`src/rtl/des_link_ctrl_if.sv`:
```
// des_link_ctrl_if
// Bundles the transmit-request, link-word and receive-consumer signals of
// the serdes link scheduler.
//   master : des_link_ctrl side (drives grants, transmit word, receive head)
//   slave  : requesters / link / receive consumer side
// Signals:
//   req_en, req_valid, req_data : per-requester enable, pending flag, word
//   req_ready                   : one-hot grant
//   des_din / des_dout          : transmit word to link / assembled receive word
//   tx_active, tx_id            : current frame owner
//   rx_enable, rx_ready         : receive capture enable, consumer pop
//   rx_valid, rx_data           : receive buffer head
//   rx_drop_cnt                 : saturating overflow drop count
interface des_link_ctrl_if #(
    parameter int N_REQ = 4,
    parameter int ID_W  = 2
);
    logic [N_REQ-1:0]    req_en;
    logic [N_REQ-1:0]    req_valid;
    logic [64*N_REQ-1:0] req_data;
    logic [N_REQ-1:0]    req_ready;
    logic [63:0]         des_din;
    logic [63:0]         des_dout;
    logic                tx_active;
    logic [ID_W-1:0]     tx_id;
    logic                rx_enable;
    logic                rx_valid;
    logic [63:0]         rx_data;
    logic                rx_ready;
    logic [7:0]          rx_drop_cnt;

    modport master (
        input  req_en, req_valid, req_data, des_dout, rx_enable, rx_ready,
        output req_ready, des_din, tx_active, tx_id, rx_valid, rx_data, rx_drop_cnt
    );

    modport slave (
        output req_en, req_valid, req_data, des_dout, rx_enable, rx_ready,
        input  req_ready, des_din, tx_active, tx_id, rx_valid, rx_data, rx_drop_cnt
    );
endinterface

```
`src/rtl/des_link_ctrl.sv`:
```
// des_link_ctrl
// Frame scheduler and round-robin arbiter for the 64-bit serdes link.
// An 8-cycle frame counter (fc) mirrors the link's phase counter. At fc==7 a
// round-robin arbiter picks one enabled, valid requester; on the 7->0 edge
// its word is loaded onto des_din and held for the whole frame. On the edge
// leaving fc==4 the completed inbound word is pushed into a 2-entry receive
// FIFO with a valid/ready consumer port and a saturating drop counter.
// Ports:
//   in_clk : clock shared with the link block
//   rst    : asynchronous, active-high reset
//   bus    : des_link_ctrl_if.master (requesters, link words, rx consumer)
module des_link_ctrl #(
    parameter int N_REQ = 4,
    parameter int ID_W  = 2
) (
    input  logic            in_clk,
    input  logic            rst,
    des_link_ctrl_if.master bus
);

    localparam logic [2:0]    FC_GRANT   = 3'd7;
    localparam logic [2:0]    FC_CAPTURE = 3'd4;
    localparam logic [ID_W:0] N_REQ_W    = (ID_W+1)'(N_REQ);
    localparam logic [ID_W:0] ONE_W      = (ID_W+1)'(1);

    // Registered state
    logic [2:0]      fc_q,          fc_d;
    logic [ID_W-1:0] rr_q,          rr_d;
    logic [63:0]     des_din_q,     des_din_d;
    logic [ID_W-1:0] tx_id_q,       tx_id_d;
    logic            tx_active_q,   tx_active_d;
    logic [1:0]      rx_cnt_q,      rx_cnt_d;
    logic [63:0]     rx_mem0_q,     rx_mem0_d;
    logic [63:0]     rx_mem1_q,     rx_mem1_d;
    logic            rx_valid_q,    rx_valid_d;
    logic [7:0]      rx_drop_cnt_q, rx_drop_cnt_d;

    // Arbiter signals
    logic [N_REQ-1:0] eligible_s;
    logic             win_found_s;
    logic [ID_W-1:0]  win_id_s;
    logic [ID_W:0]    cand_ext_s;
    logic [ID_W-1:0]  cand_s;
    logic             hit_s;
    logic [63:0]      win_data_s;
    logic             grant_window_s;
    logic [N_REQ-1:0] req_ready_s;
    logic [ID_W:0]    next_rr_ext_s;

    // Receive signals
    logic rx_pop_s;
    logic rx_try_s;
    logic rx_full_s;
    logic rx_push_s;
    logic rx_drop_s;

    // Round-robin search over eligible requesters starting at rr_q.
    always_comb begin
        eligible_s  = bus.req_valid & bus.req_en;
        win_found_s = 1'b0;
        win_id_s    = {ID_W{1'b0}};
        cand_ext_s  = {(ID_W+1){1'b0}};
        cand_s      = {ID_W{1'b0}};
        hit_s       = 1'b0;
        for (int k = 0; k < N_REQ; k++) begin
            // rr_q + k stays below 2*N_REQ, so one conditional subtract wraps it
            cand_ext_s  = {1'b0, rr_q} + (ID_W+1)'(k);
            cand_ext_s  = (cand_ext_s >= N_REQ_W) ? (cand_ext_s - N_REQ_W) : cand_ext_s;
            cand_s      = cand_ext_s[ID_W-1:0];
            hit_s       = !win_found_s && eligible_s[cand_s];
            win_id_s    = hit_s ? cand_s : win_id_s;
            win_found_s = win_found_s | hit_s;
        end
    end

    // Winner word mux, one-hot grant and next round-robin pointer.
    always_comb begin
        win_data_s = 64'h0;
        for (int k = 0; k < N_REQ; k++) begin
            win_data_s = (win_id_s == ID_W'(k)) ? bus.req_data[64*k +: 64] : win_data_s;
        end
        // Grant is masked during reset: fc sits at 7 then, but no edge will
        // ever complete the handshake, so a requester must not see ready.
        grant_window_s = (fc_q == FC_GRANT) && !rst;
        for (int k = 0; k < N_REQ; k++) begin
            req_ready_s[k] = grant_window_s && win_found_s && (win_id_s == ID_W'(k));
        end
        next_rr_ext_s = {1'b0, win_id_s} + ONE_W;
        next_rr_ext_s = (next_rr_ext_s >= N_REQ_W) ? {(ID_W+1){1'b0}} : next_rr_ext_s;
    end

    // Frame counter and transmit-side next state; transmit outputs change only
    // on the fc 7->0 edge so they stay stable for the whole frame.
    always_comb begin
        fc_d        = fc_q + 3'd1;
        rr_d        = rr_q;
        des_din_d   = des_din_q;
        tx_id_d     = tx_id_q;
        tx_active_d = tx_active_q;
        if (fc_q == FC_GRANT) begin
            if (win_found_s) begin
                des_din_d   = win_data_s;
                tx_id_d     = win_id_s;
                tx_active_d = 1'b1;
                rr_d        = next_rr_ext_s[ID_W-1:0];
            end else begin
                des_din_d   = 64'h0;
                tx_active_d = 1'b0;
            end
        end else begin
            des_din_d   = des_din_q;
            tx_active_d = tx_active_q;
        end
    end

    // Receive FIFO next state: capture on the edge leaving fc==4; a pop on
    // the same edge frees a slot so a full FIFO still accepts the push.
    always_comb begin
        rx_pop_s      = rx_valid_q && bus.rx_ready;
        rx_try_s      = (fc_q == FC_CAPTURE) && bus.rx_enable;
        rx_full_s     = (rx_cnt_q == 2'd2);
        rx_push_s     = rx_try_s && (!rx_full_s || rx_pop_s);
        rx_drop_s     = rx_try_s && rx_full_s && !rx_pop_s;
        rx_cnt_d      = rx_cnt_q;
        rx_mem0_d     = rx_mem0_q;
        rx_mem1_d     = rx_mem1_q;
        rx_drop_cnt_d = rx_drop_cnt_q;
        case ({rx_push_s, rx_pop_s})
            2'b10: begin
                case (rx_cnt_q)
                    2'd0: begin
                        rx_mem0_d = bus.des_dout;
                        rx_cnt_d  = 2'd1;
                    end
                    2'd1: begin
                        rx_mem1_d = bus.des_dout;
                        rx_cnt_d  = 2'd2;
                    end
                    default: begin
                        rx_cnt_d = rx_cnt_q;
                    end
                endcase
            end
            2'b01: begin
                rx_mem0_d = rx_mem1_q;
                rx_cnt_d  = rx_cnt_q - 2'd1;
            end
            2'b11: begin
                // occupancy unchanged; head advances and the new word goes last
                if (rx_cnt_q == 2'd1) begin
                    rx_mem0_d = bus.des_dout;
                end else begin
                    rx_mem0_d = rx_mem1_q;
                    rx_mem1_d = bus.des_dout;
                end
            end
            default: begin
                rx_cnt_d = rx_cnt_q;
            end
        endcase
        rx_valid_d = (rx_cnt_d != 2'd0);
        if (rx_drop_s && (rx_drop_cnt_q != 8'hFF)) begin
            rx_drop_cnt_d = rx_drop_cnt_q + 8'd1;
        end else begin
            rx_drop_cnt_d = rx_drop_cnt_q;
        end
    end

    // State registers; reset aborts any frame in flight immediately.
    always_ff @(posedge in_clk or posedge rst) begin
        if (rst) begin
            fc_q          <= 3'b111;
            rr_q          <= {ID_W{1'b0}};
            des_din_q     <= 64'h0;
            tx_id_q       <= {ID_W{1'b0}};
            tx_active_q   <= 1'b0;
            rx_cnt_q      <= 2'd0;
            rx_mem0_q     <= 64'h0;
            rx_mem1_q     <= 64'h0;
            rx_valid_q    <= 1'b0;
            rx_drop_cnt_q <= 8'h0;
        end else begin
            fc_q          <= fc_d;
            rr_q          <= rr_d;
            des_din_q     <= des_din_d;
            tx_id_q       <= tx_id_d;
            tx_active_q   <= tx_active_d;
            rx_cnt_q      <= rx_cnt_d;
            rx_mem0_q     <= rx_mem0_d;
            rx_mem1_q     <= rx_mem1_d;
            rx_valid_q    <= rx_valid_d;
            rx_drop_cnt_q <= rx_drop_cnt_d;
        end
    end

    assign bus.req_ready   = req_ready_s;
    assign bus.des_din     = des_din_q;
    assign bus.tx_active   = tx_active_q;
    assign bus.tx_id       = tx_id_q;
    assign bus.rx_valid    = rx_valid_q;
    assign bus.rx_data     = rx_mem0_q;
    assign bus.rx_drop_cnt = rx_drop_cnt_q;

endmodule

```
`src/flat_wrapper.sv`:
```
// flat-port wrapper written by rule: the top's interface ports become plain ports
module des_link_ctrl_flat 
#(
    parameter int N_REQ = 4,
    parameter int ID_W  = 2
)
  (in_clk, rst, bus_req_en, bus_req_valid, bus_req_data, bus_des_dout, bus_rx_enable, bus_rx_ready, bus_req_ready, bus_des_din, bus_tx_active, bus_tx_id, bus_rx_valid, bus_rx_data, bus_rx_drop_cnt);
  des_link_ctrl_if #(.N_REQ(N_REQ), .ID_W(ID_W)) bus_i ();
  input  logic in_clk;
  input  logic rst;
  input wire logic [$bits(bus_i.req_en)-1:0] bus_req_en;
  input wire logic [$bits(bus_i.req_valid)-1:0] bus_req_valid;
  input wire logic [$bits(bus_i.req_data)-1:0] bus_req_data;
  input wire logic [$bits(bus_i.des_dout)-1:0] bus_des_dout;
  input wire logic [$bits(bus_i.rx_enable)-1:0] bus_rx_enable;
  input wire logic [$bits(bus_i.rx_ready)-1:0] bus_rx_ready;
  output wire logic [$bits(bus_i.req_ready)-1:0] bus_req_ready;
  output wire logic [$bits(bus_i.des_din)-1:0] bus_des_din;
  output wire logic [$bits(bus_i.tx_active)-1:0] bus_tx_active;
  output wire logic [$bits(bus_i.tx_id)-1:0] bus_tx_id;
  output wire logic [$bits(bus_i.rx_valid)-1:0] bus_rx_valid;
  output wire logic [$bits(bus_i.rx_data)-1:0] bus_rx_data;
  output wire logic [$bits(bus_i.rx_drop_cnt)-1:0] bus_rx_drop_cnt;
  assign bus_i.req_en = bus_req_en;
  assign bus_i.req_valid = bus_req_valid;
  assign bus_i.req_data = bus_req_data;
  assign bus_i.des_dout = bus_des_dout;
  assign bus_i.rx_enable = bus_rx_enable;
  assign bus_i.rx_ready = bus_rx_ready;
  assign bus_req_ready = bus_i.req_ready;
  assign bus_des_din = bus_i.des_din;
  assign bus_tx_active = bus_i.tx_active;
  assign bus_tx_id = bus_i.tx_id;
  assign bus_rx_valid = bus_i.rx_valid;
  assign bus_rx_data = bus_i.rx_data;
  assign bus_rx_drop_cnt = bus_i.rx_drop_cnt;
  des_link_ctrl #(.N_REQ(N_REQ), .ID_W(ID_W)) u_core (.in_clk(in_clk), .rst(rst), .bus(bus_i));
endmodule
```
`config.mk`:
```
export PLATFORM = asap7
export DESIGN_NAME = des_link_ctrl_flat
export DESIGN_NICKNAME = d
export VERILOG_FILES = /design/src/rtl/des_link_ctrl_if.sv /design/src/rtl/des_link_ctrl.sv /design/src/flat_wrapper.sv
export SDC_FILE = /design/constraint.sdc
export NUM_CORES = 1
export LEC_CHECK = 0
export BUFFER_PORTS_ARGS = -buffer_cell BUFx2_ASAP7_75t_R
export CAP_MARGIN = 25
export CORE_MARGIN = 1
export CORE_UTILIZATION = 55
export CORNER = TC
export CTS_BUF_LIST = BUFx16f_ASAP7_75t_R
export CTS_CLUSTER_SIZE = 14
export DETAILED_ROUTE_END_ITERATION = 12
export PLACE_DENSITY_LB_ADDON = 0.2
export SLEW_MARGIN = 10
export SYNTH_ARGS = -nofsm -noshare
export SYNTH_HDL_FRONTEND = slang
export SYNTH_SLANG_ARGS = --single-unit
```
`constraint.sdc`:
```
# times in ps, capacitances in fF
create_clock -name in_clk -period 2090 [get_ports in_clk]
set_input_delay 209 -clock in_clk [delete_from_list [all_inputs] [get_ports in_clk]]
set_output_delay 209 -clock in_clk [all_outputs]
set_load 2 [all_outputs]
```
==> metrics.txt, run 1 <==
status=finished, final reports clean; I/O pin count=476; Detailed Route WL=5028 µm; post-synthesis adder-cell area fraction=0%; setup_tns=0 ps; final worst slack=1420 ps; Filler cells=1828; setup bufs post-CTS=0; Top delay family on crit path=simple AND/OR/NAND/NOR gates; Yosys cell types=40; WS Path Type=in2out; Setup violations, final=0; Skew-Pair Late Insertion Delay=69 ps; main combinational cell family by area after synthesis=compound AO/OA/AOI/OAI gates; CP Capture Type=output port; Mapped Area=193.8 µm²; xor/xnor cell area share of the yosys netlist=0.8428%; Worst Skew=6.257 ps; Yosys reg bits=211; peak supply drop=0.7694 mV; total CTS buffers=19; Arr. time, crit path=461 ps; RSZ-0062 raised after global routing=no; die area=431.4 µm²; Area after DPL=232.2 µm²; slowest cell on the critical path=NOR3x2; Placer Congestion=0.6070; share of cells above drive strength 1=40.29%; pin count of the biggest net entering global routing=129; sequential-to-total area share from yosys stat=41.28%; Worst Path Max Fanout=43; die span in x=20.77 µm; Tot Pwr=0.0005575 W; Row Count=69; dominant synthesized flop cell=DFFASRHQNx1; crit share post-route=32.07%; P_leak=169.0 nW; drt drc=0; root buffer cell=BUFx16f; Worst Tran Pin Value=261.6 ps; Initial Util=55.50%; Routed Antenna Nets=0; Mean Syn Cell Area=0.1383 µm²; Required @ worst endpoint=1881 ps; clock-pin slew on the worst setup and hold paths=12 ps; Vias=15678; Die Ht=20.77 µm; Detailed Route Iter0 Violations=412; simple-gate share of the synthesized area=17.32%; crit-path cells=BUFx2 > AND2x2 > NOR2x1 > NOR3x2 > AND2x2 > AND4x1 > BUFx2; 1st-pass router iterations=4; Place WS=1424 ps; WL/cell=2.348 µm; first-pass GRT wire length=7645 µm; vias in the first global route=14901; final instance area=240.9 µm²; CTS resizes=0; pwr dens=2314 nW/µm²; type of the worst min-delay path=reg2reg; drt via density=7.323; clock sink total=211; Ant. Diodes=0; TritonCTS clock tree=built; FMAX=1492 MHz; CTS HTree Levels=1; total gr overflow=0; Final nets=2335; Hold-fix buffers, CTS=0; CORE AREA=349.1 µm²; MaxCap Viol Count=0; Max stage delay on crit path=70 ps; Total GRT Usage=13.59%; Fin. Hold Viols=0; critical path startpoint category=input pin; YS warnings=1; HPWL Detailed=3592 µm; Buf/Inv on CP=2; CTS Buffer Depth=3; Relative slew margins=18.26%; area grow syn2layout=24.36%; post-synthesis compound-gate area fraction=31.34%; min Tclk post-route=670.2 ps; synthesized netlist cell count=1401; PortBufs=475; Slew Limit Fails=0; ys async rst share=100.0%
-- logic make-up after synthesis --
group / count (synthesis)
AO/OA/AOI/OAI: 530
XOR/XNOR: 10
buffers and inverters: 275
flip-flops: 211
other: 1
AND/OR/NAND/NOR: 374
-- power breakdown --
group / total, W / switching [W] / internal (W) / leakage, nW
combinational: 0.000228 / 0.000115 / 0.000113 / 122
clock: 0.000108 / 0.0000454 / 0.0000631 / 10.0
sequential: 0.000221 / 0.0000373 / 0.000183 / 37.4
-- flip-flops by register name, summed over array words and instances, names as in the netlist --
signal / cells
u_core.rr_q: 2
u_core.bus.des_din: 64
u_core.bus.tx_id: 2
u_core.fc_q: 3
u_core.bus.tx_active: 1
u_core.bus.rx_drop_cnt: 8
u_core.rx_mem1_q: 64
u_core.rx_cnt_q: 2
u_core.bus.rx_valid: 1
u_core.bus.rx_data: 64
-- metal layers --
layer / vias up / GRT usage, % / wire length [µm]
M7: - / 0 / 0
M3: 1332 / 26.68 / 2319
M6: 2 / 0 / 0
M5: 2 / 4.777 / 305
M2: 8310 / 27.80 / 1523
M4: 292 / 7.903 / 879
M1: 5740 / - / -
-- synth_stat cells, types with 2 or more instances --
cell type	instances	area, µm²
AND4x1	4	0.4082
NOR2x1	136	11.90
BUFx4	2	0.2041
BUFx4f	5	0.5832
AND3x1	68	5.949
AOI21x1	67	7.815
OR3x1	66	5.774
XNOR2x2	7	1.123
AO21x1	199	17.41
AND2x2	11	0.9623
DFFASRHQNx1	211	79.99
OA21x2	67	6.838
INVx1	148	6.474
AO21x2	64	6.532
OAI21x1	3	0.3499
BUFx3	28	2.449
BUFx6f	16	2.333
OA211x2	65	7.582
AND3x2	2	0.2041
OR4x1	5	0.5103
NAND2x1	73	6.386
BUFx2	73	5.322
OA31x2	64	14.00
-- metrics by stage --
stage	std cells	utilization, %	hold slack [ps]
floorplan	1611	-	54.96
global placement	2112	66.43	57.67
detailed placement	2114	66.51	57.95
CTS	2135	68.37	57.69
global route	2141	69.02	58.42
finish	2141	69.02	57.03
-- path summary, 6_finish.rpt --
kind	start	to	slack (ps)	cells past startpoint
worst min register to register	u_core.bus.rx_data[40]	u_core.bus.rx_data[40]	57	1
max in group asynchronous	rst	u_core.fc_q[1]	1723	4
worst max register to register	u_core.rr_q[0]	u_core.bus.des_din[36]	1585	7
worst min-delay path	u_core.bus.rx_data[40]	u_core.bus.rx_data[40]	57	1
worst max-delay path	bus_req_en[3]	bus_req_ready[3]	1420	7
min in group asynchronous	rst	u_core.bus.tx_id[0]	143	2
-- area by class of cell --
| cell class | count | area [µm²] | share of cell area [%] |
|---|---|---|---|
| clock buffer | 19 | 6.094 | 2.529 |
| tie | 211 | 9.229 | 3.830 |
| inverter | 149 | 6.576 | 2.729 |
| tap | 138 | 4.024 | 1.670 |
| multi-input combinational | 914 | 95.94 | 39.82 |
| sequential | 211 | 79.99 | 33.20 |
| timing repair buffer | 497 | 38.71 | 16.07 |
| clock inverter | 2 | 0.3937 | 0.1634 |
-- placed cells by master, fill, tap and decap left out, types with 2 or more instances in the layout --
master / Yosys / final
BUFx6f: 16 / 7
BUFx2: 73 / 475
AND2x2: 11 / 11
OA31x2: 64 / 64
BUFx24: 0 / 3
AND4x1: 4 / 4
OAI21x1: 3 / 3
OR4x1: 5 / 5
INVx1: 148 / 148
OA21x2: 67 / 67
AND3x1: 68 / 68
BUFx16f: 0 / 22
NAND2x1: 73 / 73
OR3x1: 66 / 66
DFFASRHQNx1: 211 / 211
AO21x2: 64 / 65
AND3x2: 2 / 2
BUFx3: 28 / 9
NOR2x1: 136 / 136
AOI21x1: 67 / 67
TIEHIx1: 1 / 211
AO21x1: 199 / 198
XNOR2x2: 7 / 7
OA211x2: 65 / 65
No activity file was read; power rests on OpenSTA's default activity.
==> inputs of run 2 (changes only) <==
CORE_UTILIZATION = 53   (was 55)
clock period = 680 ps   (was 2090 ps; I/O delays follow)
==> metrics.txt, run 2 (synthesis results as in run 1) <==
status=finished, final reports clean; Total GRT Usage=13.30% (-0.29 points); Arr. time, crit path=435 ps (-26 ps); leading cell types in the layout, fill and taps excluded=475 x BUFx2, 211 x DFFASRHQNx1, 211 x TIEHIx1, 198 x AO21x1, 148 x INVx1; Skew-Pair Late Insertion Delay=71 ps (+2 ps); Required @ worst endpoint=612 ps (-1269 ps); root buffer cell=BUFx16f; Fin. Hold Viols=0 (unchanged); critical path startpoint category=flop; Top delay family on crit path=simple AND/OR/NAND/NOR gates; CTS HTree Levels=1 (unchanged); Placed Cells=2115 (+0.047%); pin count of the biggest net entering global routing=129 (unchanged); Relative slew margins=9.619% (-8.6 points); Initial Util=53.78% (-1.7 points); area grow syn2layout=23.46%; P_leak=164.5 nW (-2.7%); Ant. Diodes=0 (unchanged); type of the worst min-delay path=in2async; PortBufs=475 (unchanged); commonest non-fill, non-tap cell in the layout=BUFx2; setup bufs post-CTS=0 (unchanged); crit share post-route=73.96%; Routed Antenna Nets=0 (unchanged); Buf/Inv on CP=1 (-1); total gr overflow=0 (unchanged); WS Path Type=reg2out; HPWL Detailed=3646 µm (+1.5%); Worst Skew=6.330 ps (+0.07299 ps); Max stage delay on crit path=85 ps (+15 ps); I/O pin count=476 (unchanged); Hold-fix buffers, CTS=0 (unchanged); Die Ht=21.12 µm (+1.7%); TritonCTS clock tree=built; non-filler cells, final=2137 (-0.19%); CTS resizes=0 (unchanged); CORE AREA=360.3 µm² (+3.2%); crit-path cells=AND3x1 > AND3x2 > NOR3x2 > AND2x2 > AND4x1 > BUFx2; Slew Limit Fails=0 (unchanged); Worst Tran Pin Value=289.2 ps (+27.66 ps); Tot Pwr=0.001706 W (+210%); Vias=15705 (+0.17%); RSZ-0062 raised after global routing=no; Row Count=70 (+1.4%); pwr dens=7132 nW/µm² (+210%); 1st-pass router iterations=4 (unchanged); Detailed Route Iter0 Violations=418 (+1.5%); die area=446.0 µm² (+3.4%); Filler cells=1984 (+8.5%); slowest cell on the critical path=DFFASRHQNx1; vias in the first global route=14594 (-2.1%); share of cells above drive strength 1=40.11% (-0.18 points); Final nets=2329 (-0.26%); final core utilization=66.40% (-2.6 points); Detailed Route WL=5111 µm (+1.7%); Worst Path Max Fanout=56 (+30%); die span in x=21.12 µm (+1.7%); first-pass GRT wire length=7767 µm (+1.6%); Placer Congestion=0.5942 (-2.1%); Setup violations, final=0 (unchanged); FMAX=1988 MHz; CTS Buffer Depth=3 (unchanged); total CTS buffers=19 (unchanged); clock sink total=211 (unchanged); drt via density=7.349 (+0.36%); drt drc=0 (unchanged); WL/cell=2.392 µm (+1.8%); peak supply drop=2.405 mV (+210%); CP Capture Type=output port; WHS=5.557 ps (-51.48 ps); min Tclk post-route=502.9 ps; MaxCap Viol Count=0 (unchanged); clock-pin slew on the worst setup and hold paths=15 ps (+2 ps); setup_tns=0 ps (unchanged)
run 2: report_power, final:
group / internal, W / leakage [nW] / switching, W
combinational: 0.000340 / 117 / 0.000353
sequential: 0.000564 / 37.4 / 0.000115
clock: 0.000194 / 10.0 / 0.000140
run 2: layout make-up:
type	count	area, µm²	area share, %
clock inverters	2	0.3937	0.1646
multi-input cells	914	95.94	40.10
well taps	140	4.082	1.707
clock buffers	19	6.094	2.548
tie cells	211	9.229	3.858
flip-flops and latches	211	79.99	33.44
inverters	149	6.590	2.755
repair buffers	491	36.90	15.43
run 2: final timing paths:
path / end / slack (ps) / startpoint / cells after the start
max in group asynchronous: u_core.fc_q[1] / 465 / rst / 3
min in group in_clk: u_core.rx_mem1_q[11] / 21 / bus_des_dout[11] / 2
setup reg to reg: u_core.bus.des_din[29] / 224 / u_core.rr_q[0] / 7
hold / removal: u_core.bus.des_din[58] / 6 / rst / 2
hold reg to reg: u_core.bus.rx_data[15] / 57 / u_core.bus.rx_data[15] / 1
setup / recovery: bus_req_ready[1] / 177 / u_core.rr_q[0] / 6
run 2: stage by stage:
stage,instance area [µm²],worst slack (ps)
after global routing,239.2,168.6
after floorplan,203.0,114.7
after global placement,232.3,239.4
final,239.2,177.1
after detailed placement,232.3,235.1
after CTS,238.8,186.8
run 2: per-layer routing:
metal,routed length [µm],share of wire [%],vias up,global-route usage [%]
M1,-,-,5731,-
M2,1597,31,8397,27.67
M3,2380,47,1271,25.64
M4,801,16,304,7.177
M5,331,6.5,2,5.322
M6,0,0,0,0
M7,0,0,-,0
